`config.mk`:
```
export PLATFORM = ihp-sg13g2
export DESIGN_NAME = goofy_code_decoder
export DESIGN_NICKNAME = d
export VERILOG_FILES = /design/src/rtl/goofy_pkg.sv /design/src/rtl/goofy_code_decoder.sv
export SDC_FILE = /design/constraint.sdc
export NUM_CORES = 1
export LEC_CHECK = 0
export ABC_CLOCK_PERIOD_IN_PS = 800
export BUFFER_PORTS_ARGS = -buffer_cell sg13g2_buf_2
export CAP_MARGIN = 20
export CORE_AREA = 17 17 80 83
export DETAILED_ROUTE_END_ITERATION = 8
export DIE_AREA = 0 0 97 100
export GPL_TIMING_DRIVEN = 0
export SLEW_MARGIN = 15
export SYNTH_ARGS = -nofsm -noshare
export SYNTH_HDL_FRONTEND = slang
export SYNTH_SLANG_ARGS = --single-unit
```
`constraint.sdc`:
```
create_clock -name vclk -period 0.8
set_input_delay 0 -clock vclk [all_inputs]
set_output_delay 0 -clock vclk [all_outputs]
set_load 0.02 [all_outputs]
```
`src/rtl/goofy_pkg.sv`:
```
// Shared codes, state encoding and code helpers for the mirrored one-hot
// sequence checker.
package goofy_pkg;

    localparam logic [7:0] CODE_P0 = 8'h81;
    localparam logic [7:0] CODE_P1 = 8'h42;
    localparam logic [7:0] CODE_P2 = 8'h24;
    localparam logic [7:0] CODE_P3 = 8'h18;

    typedef enum logic {
        ST_HUNT   = 1'b0,
        ST_LOCKED = 1'b1
    } state_e;

    function automatic logic is_legal_code(input logic [7:0] code);
        logic legal;
        case (code)
            CODE_P0, CODE_P1, CODE_P2, CODE_P3: legal = 1'b1;
            default:                            legal = 1'b0;
        endcase
        return legal;
    endfunction

    // Illegal codes map to phase 0; callers qualify with is_legal_code.
    function automatic logic [1:0] code_to_phase(input logic [7:0] code);
        logic [1:0] ph;
        case (code)
            CODE_P1: ph = 2'd1;
            CODE_P2: ph = 2'd2;
            CODE_P3: ph = 2'd3;
            default: ph = 2'd0;
        endcase
        return ph;
    endfunction

    function automatic logic [7:0] next_code(input logic [7:0] code);
        logic [7:0] nxt;
        case (code)
            CODE_P0: nxt = CODE_P1;
            CODE_P1: nxt = CODE_P2;
            CODE_P2: nxt = CODE_P3;
            default: nxt = CODE_P0;
        endcase
        return nxt;
    endfunction

endpackage

```
`src/rtl/goofy_code_decoder.sv`:
```
// Combinational decode of a received counter code into legality, phase and
// the code that should follow it.
module goofy_code_decoder
    import goofy_pkg::*;
(
    input  logic [7:0] code_in,
    output logic       legal,
    output logic [1:0] phase,
    output logic [7:0] next_code_o
);

    always_comb begin
        legal       = is_legal_code(code_in);
        phase       = code_to_phase(code_in);
        next_code_o = next_code(code_in);
    end

endmodule

```
`ihp-sg13g2_excerpts/config.mk`:
```
# Some lines of ihp-sg13g2/config.mk
# The design's config.mk overrides what is set with ?=.
export DONT_USE_CELLS += \
sg13g2_lgcp_1 \
sg13g2_sighold \
sg13g2_slgcp_1 \
sg13g2_dfrbp_2
export IO_PLACER_V ?= Metal2
export IO_PLACER_H ?= Metal3
export MIN_ROUTING_LAYER    ?= Metal2
export MAX_ROUTING_LAYER    ?= Metal5
```
`ihp-sg13g2_excerpts/tech.lef`:
```
# Some lines of ihp-sg13g2/lef/sg13g2_tech.lef
LAYER Metal2
  TYPE ROUTING ;
  DIRECTION VERTICAL ;
  PITCH 0.48 ;
  WIDTH 0.20 ;
END Metal2
LAYER Metal3
  TYPE ROUTING ;
  DIRECTION HORIZONTAL ;
  PITCH 0.42 ;
  WIDTH 0.20 ;
END Metal3
LAYER Metal4
  TYPE ROUTING ;
  DIRECTION VERTICAL ;
  PITCH 0.48 ;
  WIDTH 0.20 ;
END Metal4
LAYER Metal5
  TYPE ROUTING ;
  DIRECTION HORIZONTAL ;
  PITCH 0.42 ;
  WIDTH 0.20 ;
END Metal5
# Some lines of ihp-sg13g2/lef/sg13g2_stdcell.lef
SITE CoreSite
  CLASS CORE ;
  SIZE 0.48 BY 3.78 ;
END CoreSite
```
`ihp-sg13g2_excerpts/setRC.tcl`:
```
# Some lines of ihp-sg13g2/setRC.tcl
# Resistance in kohm and capacitance in pF, per um of wire. Final timing uses extracted values instead.
set_layer_rc -layer Metal2 -resistance 2.53519E-03 -capacitance 1.69121E-04
set_layer_rc -layer Metal3 -resistance 1.54329E-03 -capacitance 1.82832E-04
set_layer_rc -layer Metal4 -resistance 6.31424E-04 -capacitance 1.66454E-04
set_layer_rc -layer Metal5 -resistance 6.84051E-04 -capacitance 8.57431E-05
set_wire_rc -signal -resistance 2.07259E-03 -capacitance 1.73072E-04
set_wire_rc -clock -resistance 2.48603E-03 -capacitance 1.44812E-04
```
`ihp-sg13g2_excerpts/cells.lib`:
```
/* Parts of the Liberty data used for synthesis and timing (excerpt, values as in the source).
   Cells: for some kinds of gate, the type with the most total area after synthesis of the first
   run. Some cells of the worst setup path after synthesis of the first run are included. Delay
   tables are given for some arcs of that path, cut to the rows and columns near its slews and
   loads. Everything else is left out. */
/* ihp-sg13g2/lib/sg13g2_stdcell_typ_1p20V_25C.lib */
library (sg13g2_stdcell_typ_1p20V_25C) {
  delay_model : table_lookup;
  capacitive_load_unit (1,pf);
  leakage_power_unit : "1pW";
  time_unit : "1ns";
  voltage_unit : "1V";
  nom_temperature : 25;
  nom_voltage : 1.2;
  operating_conditions (sg13g2_stdcell_typ_1p20V_25C) {
    process : 1;
    temperature : 25;
    voltage : 1.2;
  }
  lu_table_template (TIMING_DELAY_7x7ds1) {
    variable_1 : input_net_transition;
    variable_2 : total_output_net_capacitance;
  }
  cell (sg13g2_a21oi_2) {
    area : 14.5152;
    cell_leakage_power : 228.946;
    pin (Y) {
      direction : "output";
      function : "!((A1*A2)+B1)";
    }
    pin (A1) {
      direction : "input";
      capacitance : 0.00581304;
    }
    pin (A2) {
      direction : "input";
      capacitance : 0.00608028;
    }
    pin (B1) {
      direction : "input";
      capacitance : 0.00564011;
    }
  }
  cell (sg13g2_and2_1) {
    area : 9.072;
    cell_leakage_power : 137.61;
    pin (X) {
      direction : "output";
      function : "(A*B)";
    }
    pin (A) {
      direction : "input";
      capacitance : 0.00254256;
    }
    pin (B) {
      direction : "input";
      capacitance : 0.00253612;
    }
  }
  cell (sg13g2_buf_1) {
    area : 7.2576;
    cell_leakage_power : 110.317;
    pin (X) {
      direction : "output";
      function : "A";
      timing () {
        related_pin : "A";
        timing_sense : positive_unate;
        timing_type : combinational;
        cell_fall (TIMING_DELAY_7x7ds1) {
          index_1 ("0.0966, 0.174, 0.3294");
          index_2 ("0.001, 0.0234");
          values ( \
            "0.0854813, 0.142136", \
            "0.105421, 0.163464", \
            "0.132725, 0.194589" \
          );
        }
      }
    }
    pin (A) {
      direction : "input";
      capacitance : 0.00226339;
    }
  }
  cell (sg13g2_inv_1) {
    area : 5.4432;
    pin (Y) {
      direction : "output";
      function : "!(A)";
      timing () {
        related_pin : "A";
        timing_sense : negative_unate;
        timing_type : combinational;
        cell_fall (TIMING_DELAY_7x7ds1) {
          index_1 ("0.0966, 0.174");
          index_2 ("0.001, 0.0234");
          values ( \
            "0.0396842, 0.11785", \
            "0.0504068, 0.151895" \
          );
        }
      }
    }
    pin (A) {
      direction : "input";
      capacitance : 0.00286745;
    }
  }
  cell (sg13g2_nand3_1) {
    area : 9.072;
    cell_leakage_power : 87.1848;
    pin (Y) {
      direction : "output";
      function : "!(A*B*C)";
    }
    pin (A) {
      direction : "input";
      capacitance : 0.00287977;
    }
    pin (B) {
      direction : "input";
      capacitance : 0.00300949;
    }
    pin (C) {
      direction : "input";
      capacitance : 0.00297917;
    }
  }
  cell (sg13g2_nor2_1) {
    area : 7.2576;
    cell_leakage_power : 82.9235;
    pin (Y) {
      direction : "output";
      function : "!(A+B)";
      timing () {
        related_pin : "B";
        timing_sense : negative_unate;
        timing_type : combinational;
        cell_rise (TIMING_DELAY_7x7ds1) {
          index_1 ("0.0186, 0.0966, 0.174");
          index_2 ("0.001, 0.0234, 0.039");
          values ( \
            "0.0354437, 0.167884, 0.257977", \
            "0.0583183, 0.203188, 0.293381", \
            "0.0706742, 0.236449, 0.327929" \
          );
        }
      }
    }
    pin (A) {
      direction : "input";
      capacitance : 0.00304068;
    }
    pin (B) {
      direction : "input";
      capacitance : 0.00291906;
    }
  }
  cell (sg13g2_nor3_1) {
    area : 9.072;
    pin (Y) {
      direction : "output";
      function : "!(A+B+C)";
      timing () {
        related_pin : "A";
        timing_sense : negative_unate;
        timing_type : combinational;
        cell_fall (TIMING_DELAY_7x7ds1) {
          index_1 ("0.0966, 0.174, 0.3294");
          index_2 ("0.001, 0.0234, 0.039");
          values ( \
            "0.0590057, 0.125673, 0.161481", \
            "0.0774816, 0.161785, 0.203353", \
            "0.102843, 0.216692, 0.26917" \
          );
        }
      }
    }
    pin (A) {
      direction : "input";
      capacitance : 0.00301098;
    }
    pin (B) {
      direction : "input";
      capacitance : 0.00302226;
    }
    pin (C) {
      direction : "input";
      capacitance : 0.00289876;
    }
  }
}
```
# Use of the excerpt's cells after synthesis of the first run
# synth_cells_by_type
cell	n	area_um2
nand3_1	4	36.3
buf_1	4	29.0
nor2_1	3	21.8
and2_1	2	18.1
a21oi_2	1	14.5
nor3_1	1	9.1
inv_1	1	5.4
types not in the excerpt (7)	7	90.7
all cells	23	225.0

# Cell delays on the worst setup path before layout of the first run
# Ideal clock, no wire load.
# synth_launch
kind	input-to-output
port_arrival_ns	0.0000
# synth_path_arcs
cell	arc	edge_in_out	input_slew_ns	load_pF	arc_delay_ns	out_arrival_ns
nor4_1	A -> Y	fall -> rise	0.0000	0.0029	0.1327	0.1327
inv_1	A -> Y	rise -> fall	0.1116	0.0083	0.0689	0.2015
nor2_1	B -> Y	fall -> rise	0.0487	0.0253	0.1923	0.3938
nor3_1	A -> Y	rise -> fall	0.2234	0.0222	0.1744	0.5682
buf_1	A -> X	fall -> fall	0.1225	0.0200	0.1406	0.7088
# synth_capture
t_arrival_ns	0.7088
required_ns	0.8000
slack_ns	0.0912

==> results of run 1 <==
[synthesized netlist by cell type (all sizes together)]
master	instances
a21oi	1
and2	2
and4	1
buf	4
inv	1
nand2	1
nand3	4
nor2	4
nor2b	1
nor3	1
nor4	2
or3	1
[critical path: stages]
cell	delay, ns
buf_2	0.07
nor4_1	0.16
inv_1	0.08
nor2_1	0.11
nor3_1	0.08
buf_1	0.08
buf_2	0.09
[layout by cell type, fill, tap and decap left out, drive strengths merged]
| cell | netlist | routed |
|---|---|---|
| buf | 4 | 23 |
| nand3 | 4 | 4 |
| nor2 | 4 | 4 |
| and2 | 2 | 2 |
| nor4 | 2 | 2 |
| inv | 1 | 1 |
| a21oi | 1 | 1 |
| and4 | 1 | 1 |
| nor2b | 1 | 1 |
| nor3 | 1 | 1 |
| nand2 | 1 | 1 |
| or3 | 1 | 1 |
[metrics by stage]
stage,cells,hold WS (ns),instance area [um^2]
finish,42,0.267,397
global route,42,0.300,397
CTS,42,0.270,397
detailed placement,42,0.269,397
global placement,42,0.271,397
floorplan,23,0.104,225
[kinds of logic (layout without fill, tap and decap cells)]
logic type	Yosys count	after routing	synth area share, %
buffers and inverters	5	24	15.3
AND/OR/NAND/NOR	17	17	78.2
AO/OA/AOI/OAI	1	1	6.45
[per-layer routing]
layer,global-route usage (%),vias up,wire length (um)
Metal1,-,115,-
Metal2,3.41,97,458
Metal3,2.77,0,574
Metal4,0,0,0
Metal5,0,-,0
[path summary, 6_finish.rpt]
check | endpoint | cells past startpoint
worst max-delay path | next_code_o[7] | 7
worst min-delay path | phase[1] | 4
[layout make-up]
| type | count | area [um^2] |
|---|---|---|
| fillers | 296 | 3380 |
| plain buffers | 4 | 29.0 |
| multi-input cells | 18 | 191 |
| repair buffers | 19 | 172 |
| inverters | 1 | 5.44 |
[power by group through the flow]
stage	combinational (mW)	sequential, mW	clock, mW
2_1_floorplan	0.0128	0	0
3_3_place_gp	0.0362	0	0
3_5_place_dp	0.0369	0	0
4_1_cts	0.0370	0	0
5_1_grt	0.0417	0	0
==> impl_metrics.csv, run 1 <==
group,metric,value,unit
timing,slew-limit-headroom,94.8,%
critical_path,endpoint_kind,"output port",
power,power.group.top,"combinational cells",
placed_design,portBuffers,19,
critical_path,cp.arrival,0.68,ns
timing,setup_viol,0,
timing,fin_crit,0.677,ns
cells_and_area,nNetsFinal,52,
logic_synthesis,yosys.cell_types.count,14,
logic_synthesis,netlist_instances,23,
power,swShare,52.3,%
global_routing,grt_max_degree,5,
power,p_per_area,93.4,nW/um^2
floorplanning,die_w,97,um
critical_path,required,0.80,ns
cells_and_area,final_util,10.5,%
timing,slew_violations,0,
cells_and_area,clockBufferCount,0,
cells_and_area,register_area,0,um^2
power,peakVddDrop,0.288,mV
timing,setup_tns,0,ns
timing,worst_slew_pin_slew,0.130,ns
cells_and_area,area.growth.synth_to_final,76.6,%
critical_path,path_class,"in2out",
clocking,postCtsSetupBuffers,0,
clocking,hold_buffers,0,
floorplanning,taps,0,
status,status,"completed",
detailed_routing,post_drt_wl_per_cell,24.6,um
power,combPwrFrac,99.4,%
logic_synthesis,yosysSeqAreaShare,0,%
global_routing,grt_pass1_wl,1.65,mm
global_routing,grt_use_total,1.53,%
detailed_routing,viasPerCell,5.05,
logic_synthesis,synth_warnings,1,
timing,drv_fanout,0,
power,p_int,0.0175,mW
global_routing,antenna_found_initial,0,
power,p_comb,0.0369,mW
critical_path,crit_start,"code_in[0]",
min_path,min_path_type,"in2out",
placed_design,hpwl,965,um
power,cellLeakagePower,211,nW
detailed_routing,wirelength,1.03,mm
floorplanning,core_area,3770,um^2
detailed_routing,num_vias,212,
timing,fin_ws,0.123,ns
floorplanning,initial_core_util,5.96,%
placed_design,post-place-ws,0.112,ns
detailed_routing,antenna_left,0,
cells_and_area,drive_gt1_share,54.8,%
cells_and_area,antenna_cells,0,
timing,rsz0062_at_grt,"false",
run,maxCapViolCount,0,
power,seqPwrFrac,0,%
floorplanning,num_io_pins,19,
detailed_routing,drt_first_pass_iters,3,
floorplanning,dieArea,9700,um^2
logic_synthesis,netlist_top_cells_area,"nand3_1, buf_1, nor2_1, nor4_2, and2_1",
logic_synthesis,synth.net_count,31,
floorplanning,die_h,100,um
detailed_routing,drc_errors,0,
detailed_routing,drt_iter0_drc,16,
cells_and_area,design.seq.count,0,
global_routing,grt_overflow,0,
logic_synthesis,synth_top_area_share,16.1,%
logic_synthesis,synth_area,225,um^2
timing,hold_violations,0,
clocking,cts_resized,0,
logic_synthesis,syn_area_per_cell,9.78,um^2
power,netSwitchingPower,0.0194,mW
logic_synthesis,yosysTopAreaCell,"nand3_1",
critical_path,cp-start-kind,"primary input",
timing,period_share,84.6,%
timing,max_freq,1.48,GHz
power,powerSeq,0,mW
critical_path,crit_fanout,3,
floorplanning,rows,16,
power,total_power,0.0371,mW
global_routing,grt_pass1_vias,249,
min_path,min-delay-start,"code_in[6]",
placed_design,gp_congestion,0.473,
Power figures use the tool's default switching activity.
==> inputs of run 2 (changes only) <==
Settings changed: ABC_AREA set to 1.
==> run 2 against run 1 <==
Core utilization is 1.0 points higher. Critical path type unchanged. Cell count is 21% higher. Largest cell class is now multi-input gates. Non-clock buffer count unchanged. Final area increased by 9.6%. Wire length shrank 12%. Synthesized cell count grew 39%.
==> impl_metrics.csv, run 2 <==
group,metric,value,unit
critical_path,path_delay_family,"simple AND/OR/NAND/NOR gates",
detailed_routing,post_drt_wl_per_cell,17.8,um
timing,rsz0062_at_grt,"false",
timing,worst_slew_pin_slew,0.121,ns
floorplanning,core_area,3770,um^2
power,p_int,0.0182,mW
timing,setup_tns,0,ns
logic_synthesis,netlist_instances,32,
placed_design,hpwl,861,um
global_routing,metal3_usage,2.47,%
global_routing,grt_use_metal2,2.82,%
power,powerSeq,0,mW
detailed_routing,drt_first_pass_iters,2,
floorplanning,dieArea,9700,um^2
critical_path,path_class,"in2out",
power,seqPwrFrac,0,%
logic_synthesis,synth_warnings,1,
critical_path,endpoint_kind,"output port",
global_routing,grt_use_total,1.31,%
timing,max_freq,1.77,GHz
timing,hold_ws,0.284,ns
cells_and_area,clockBufferCount,0,
cells_and_area,multi_input_area,207,um^2
logic_synthesis,synth_top_area_share,29.0,%
timing,hold_violations,0,
logic_synthesis,synth.net_count,40,
critical_path,cp.depth,7,
cells_and_area,drive_gt1_share,56.9,%
floorplanning,rows,16,
critical_path,crit_fanout,5,
logic_synthesis,synth_common_cells,"nand2_1, nor2_2, inv_1",
power,cellLeakagePower,207,nW
logic_synthesis,syn_area_per_cell,8.22,um^2
cells_and_area,area.growth.synth_to_final,65.5,%
cells_and_area,final_cell_mix,"buf_2, nand2_1, nor2_2, inv_1, buf_1",
floorplanning,initial_core_util,6.97,%
placed_design,portBuffers,19,
power,p_per_area,88.5,nW/um^2
detailed_routing,wirelength,910,um
floorplanning,num_io_pins,19,
timing,slew_violations,0,
cells_and_area,final_util,11.5,%
critical_path,required,0.80,ns
global_routing,use_metal4,0,%
detailed_routing,wl_metal4,0,um
cells_and_area,fillers,305,
detailed_routing,num_vias,201,
critical_path,endpoint,"next_code_o[7]",
run,maxCapViolCount,0,
floorplanning,die_h,100,um
critical_path,cp-start-kind,"primary input",
placed_design,gp_congestion,0.477,
detailed_routing,antenna_left,0,
placed_design,placed_cells,51,
critical_path,max_stage_delay,0.11,ns
global_routing,grt_busiest_layer,"Metal2",
clocking,cts_resized,0,
cells_and_area,nNetsFinal,61,
detailed_routing,dr_wl_metal3,497,um
global_routing,grt_pass1_vias,244,
critical_path,slowest_stage,"nor2_2",
timing,slew-limit-headroom,95.2,%
power,swShare,52.3,%
status,status,"completed",
critical_path,crit_chain,"buf_2 -> nor2_2 -> nand2_2 -> nor2_2 -> nor3_1 -> buf_1 -> buf_2",
logic_synthesis,netlist_top_cells_area,"nor2_2, nand2_1, nand2_2, buf_1, inv_1",
logic_synthesis,yosysTopAreaCell,"nor2_2",
critical_path,crit_start,"code_in[4]",
power,netSwitchingPower,0.0201,mW
global_routing,grt_pass1_wl,1.38,mm
timing,fin_crit,0.565,ns
power,p_comb,0.0383,mW
cells_and_area,design.seq.count,0,
timing,drv_fanout,0,
critical_path,cp.arrival,0.57,ns
logic_synthesis,yosysSeqAreaShare,0,%
cells_and_area,antenna_cells,0,
clocking,postCtsSetupBuffers,0,
detailed_routing,drc_errors,0,
power,peakVddDrop,0.233,mV
cells_and_area,final_cell_count_no_fill,51,
power,power.group.top,"combinational cells",
logic_synthesis,synth_area,263,um^2
cells_and_area,layout_commonest_cell,"buf_2",
min_path,min_path_type,"in2out",
timing,setup_viol,0,
floorplanning,die_w,97,um
detailed_routing,wl_metal2,412,um
timing,period_share,70.7,%
clocking,hold_buffers,0,
logic_synthesis,synth_most_common_cell,"nand2_1",
detailed_routing,viasPerCell,3.94,
power,combPwrFrac,99.5,%
global_routing,antenna_found_initial,0,
global_routing,grt_overflow,0,
floorplanning,taps,0,
cells_and_area,register_area,0,um^2
critical_path,crit_buf_inv,3,
logic_synthesis,yosys.cell_types.count,8,
global_routing,grt_max_degree,6,
detailed_routing,drt_iter0_drc,13,
-- run 2: cell types whose count changed after synthesis, moves of 2 or more --
cell	delta
nor2_2	+6
inv_1	+4
nand2_2	+3
nand3_1	-4
and2_1	-2
nand2_1	+7
-- run 2: power groups by stage --
stage,combinational (mW),sequential [mW],clock (mW)
after CTS,0.0389,0,0
after floorplan,0.0171,0,0
after global routing,0.0431,0,0
after global placement,0.0384,0,0
after detailed placement,0.0387,0,0
-- run 2: per-layer routing --
metal   part of all wire, %  vias to the layer above
Metal1                    -                      126
Metal2                   45                       75
Metal3                   55                        0
Metal4                    0                        0
Metal5                    0                        -
-- run 2: kinds of logic (layout without fill, tap and decap cells) --
| kind of cell | after synthesis | count (layout) | synth area share, % |
|---|---|---|---|
| buffers and inverters | 9 | 28 | 21.4 |
| AND/OR/NAND/NOR | 23 | 23 | 78.6 |
-- run 2: worst min-delay path by stage --
| stage | start | to | depth (start not counted) |
|---|---|---|---|
| after global routing | code_in[6] | next_code_o[3] | 5 |
| after global placement | code_in[7] | next_code_o[2] | 5 |
| after floorplan | code_in[7] | next_code_o[2] | 3 |
| after CTS | code_in[7] | next_code_o[2] | 5 |
| final | code_in[6] | next_code_o[3] | 5 |
| after detailed placement | code_in[7] | next_code_o[2] | 5 |
-- run 2: area by class of cell --
| type | count | share of cell area [%] |
|---|---|---|
| plain buffers | 4 | 6.67 |
| inverters | 5 | 6.25 |
| multi-input cells | 23 | 47.5 |
| repair buffers | 19 | 39.6 |
-- run 2: stage by stage --
stage	area, um^2	power, mW	worst slack, ns
final	435	0.0385	0.235
after global routing	435	0.0431	0.166
after CTS	435	0.0389	0.230
after detailed placement	435	0.0387	0.233
after global placement	435	0.0384	0.240
after floorplan	263	0.0171	0.186
-- run 2: tightest hold or removal path: stages --
cell	delay [ns]
buf_2	0.06
nor2_2	0.03
nand2_2	0.04
nor2_2	0.05
buf_2	0.10
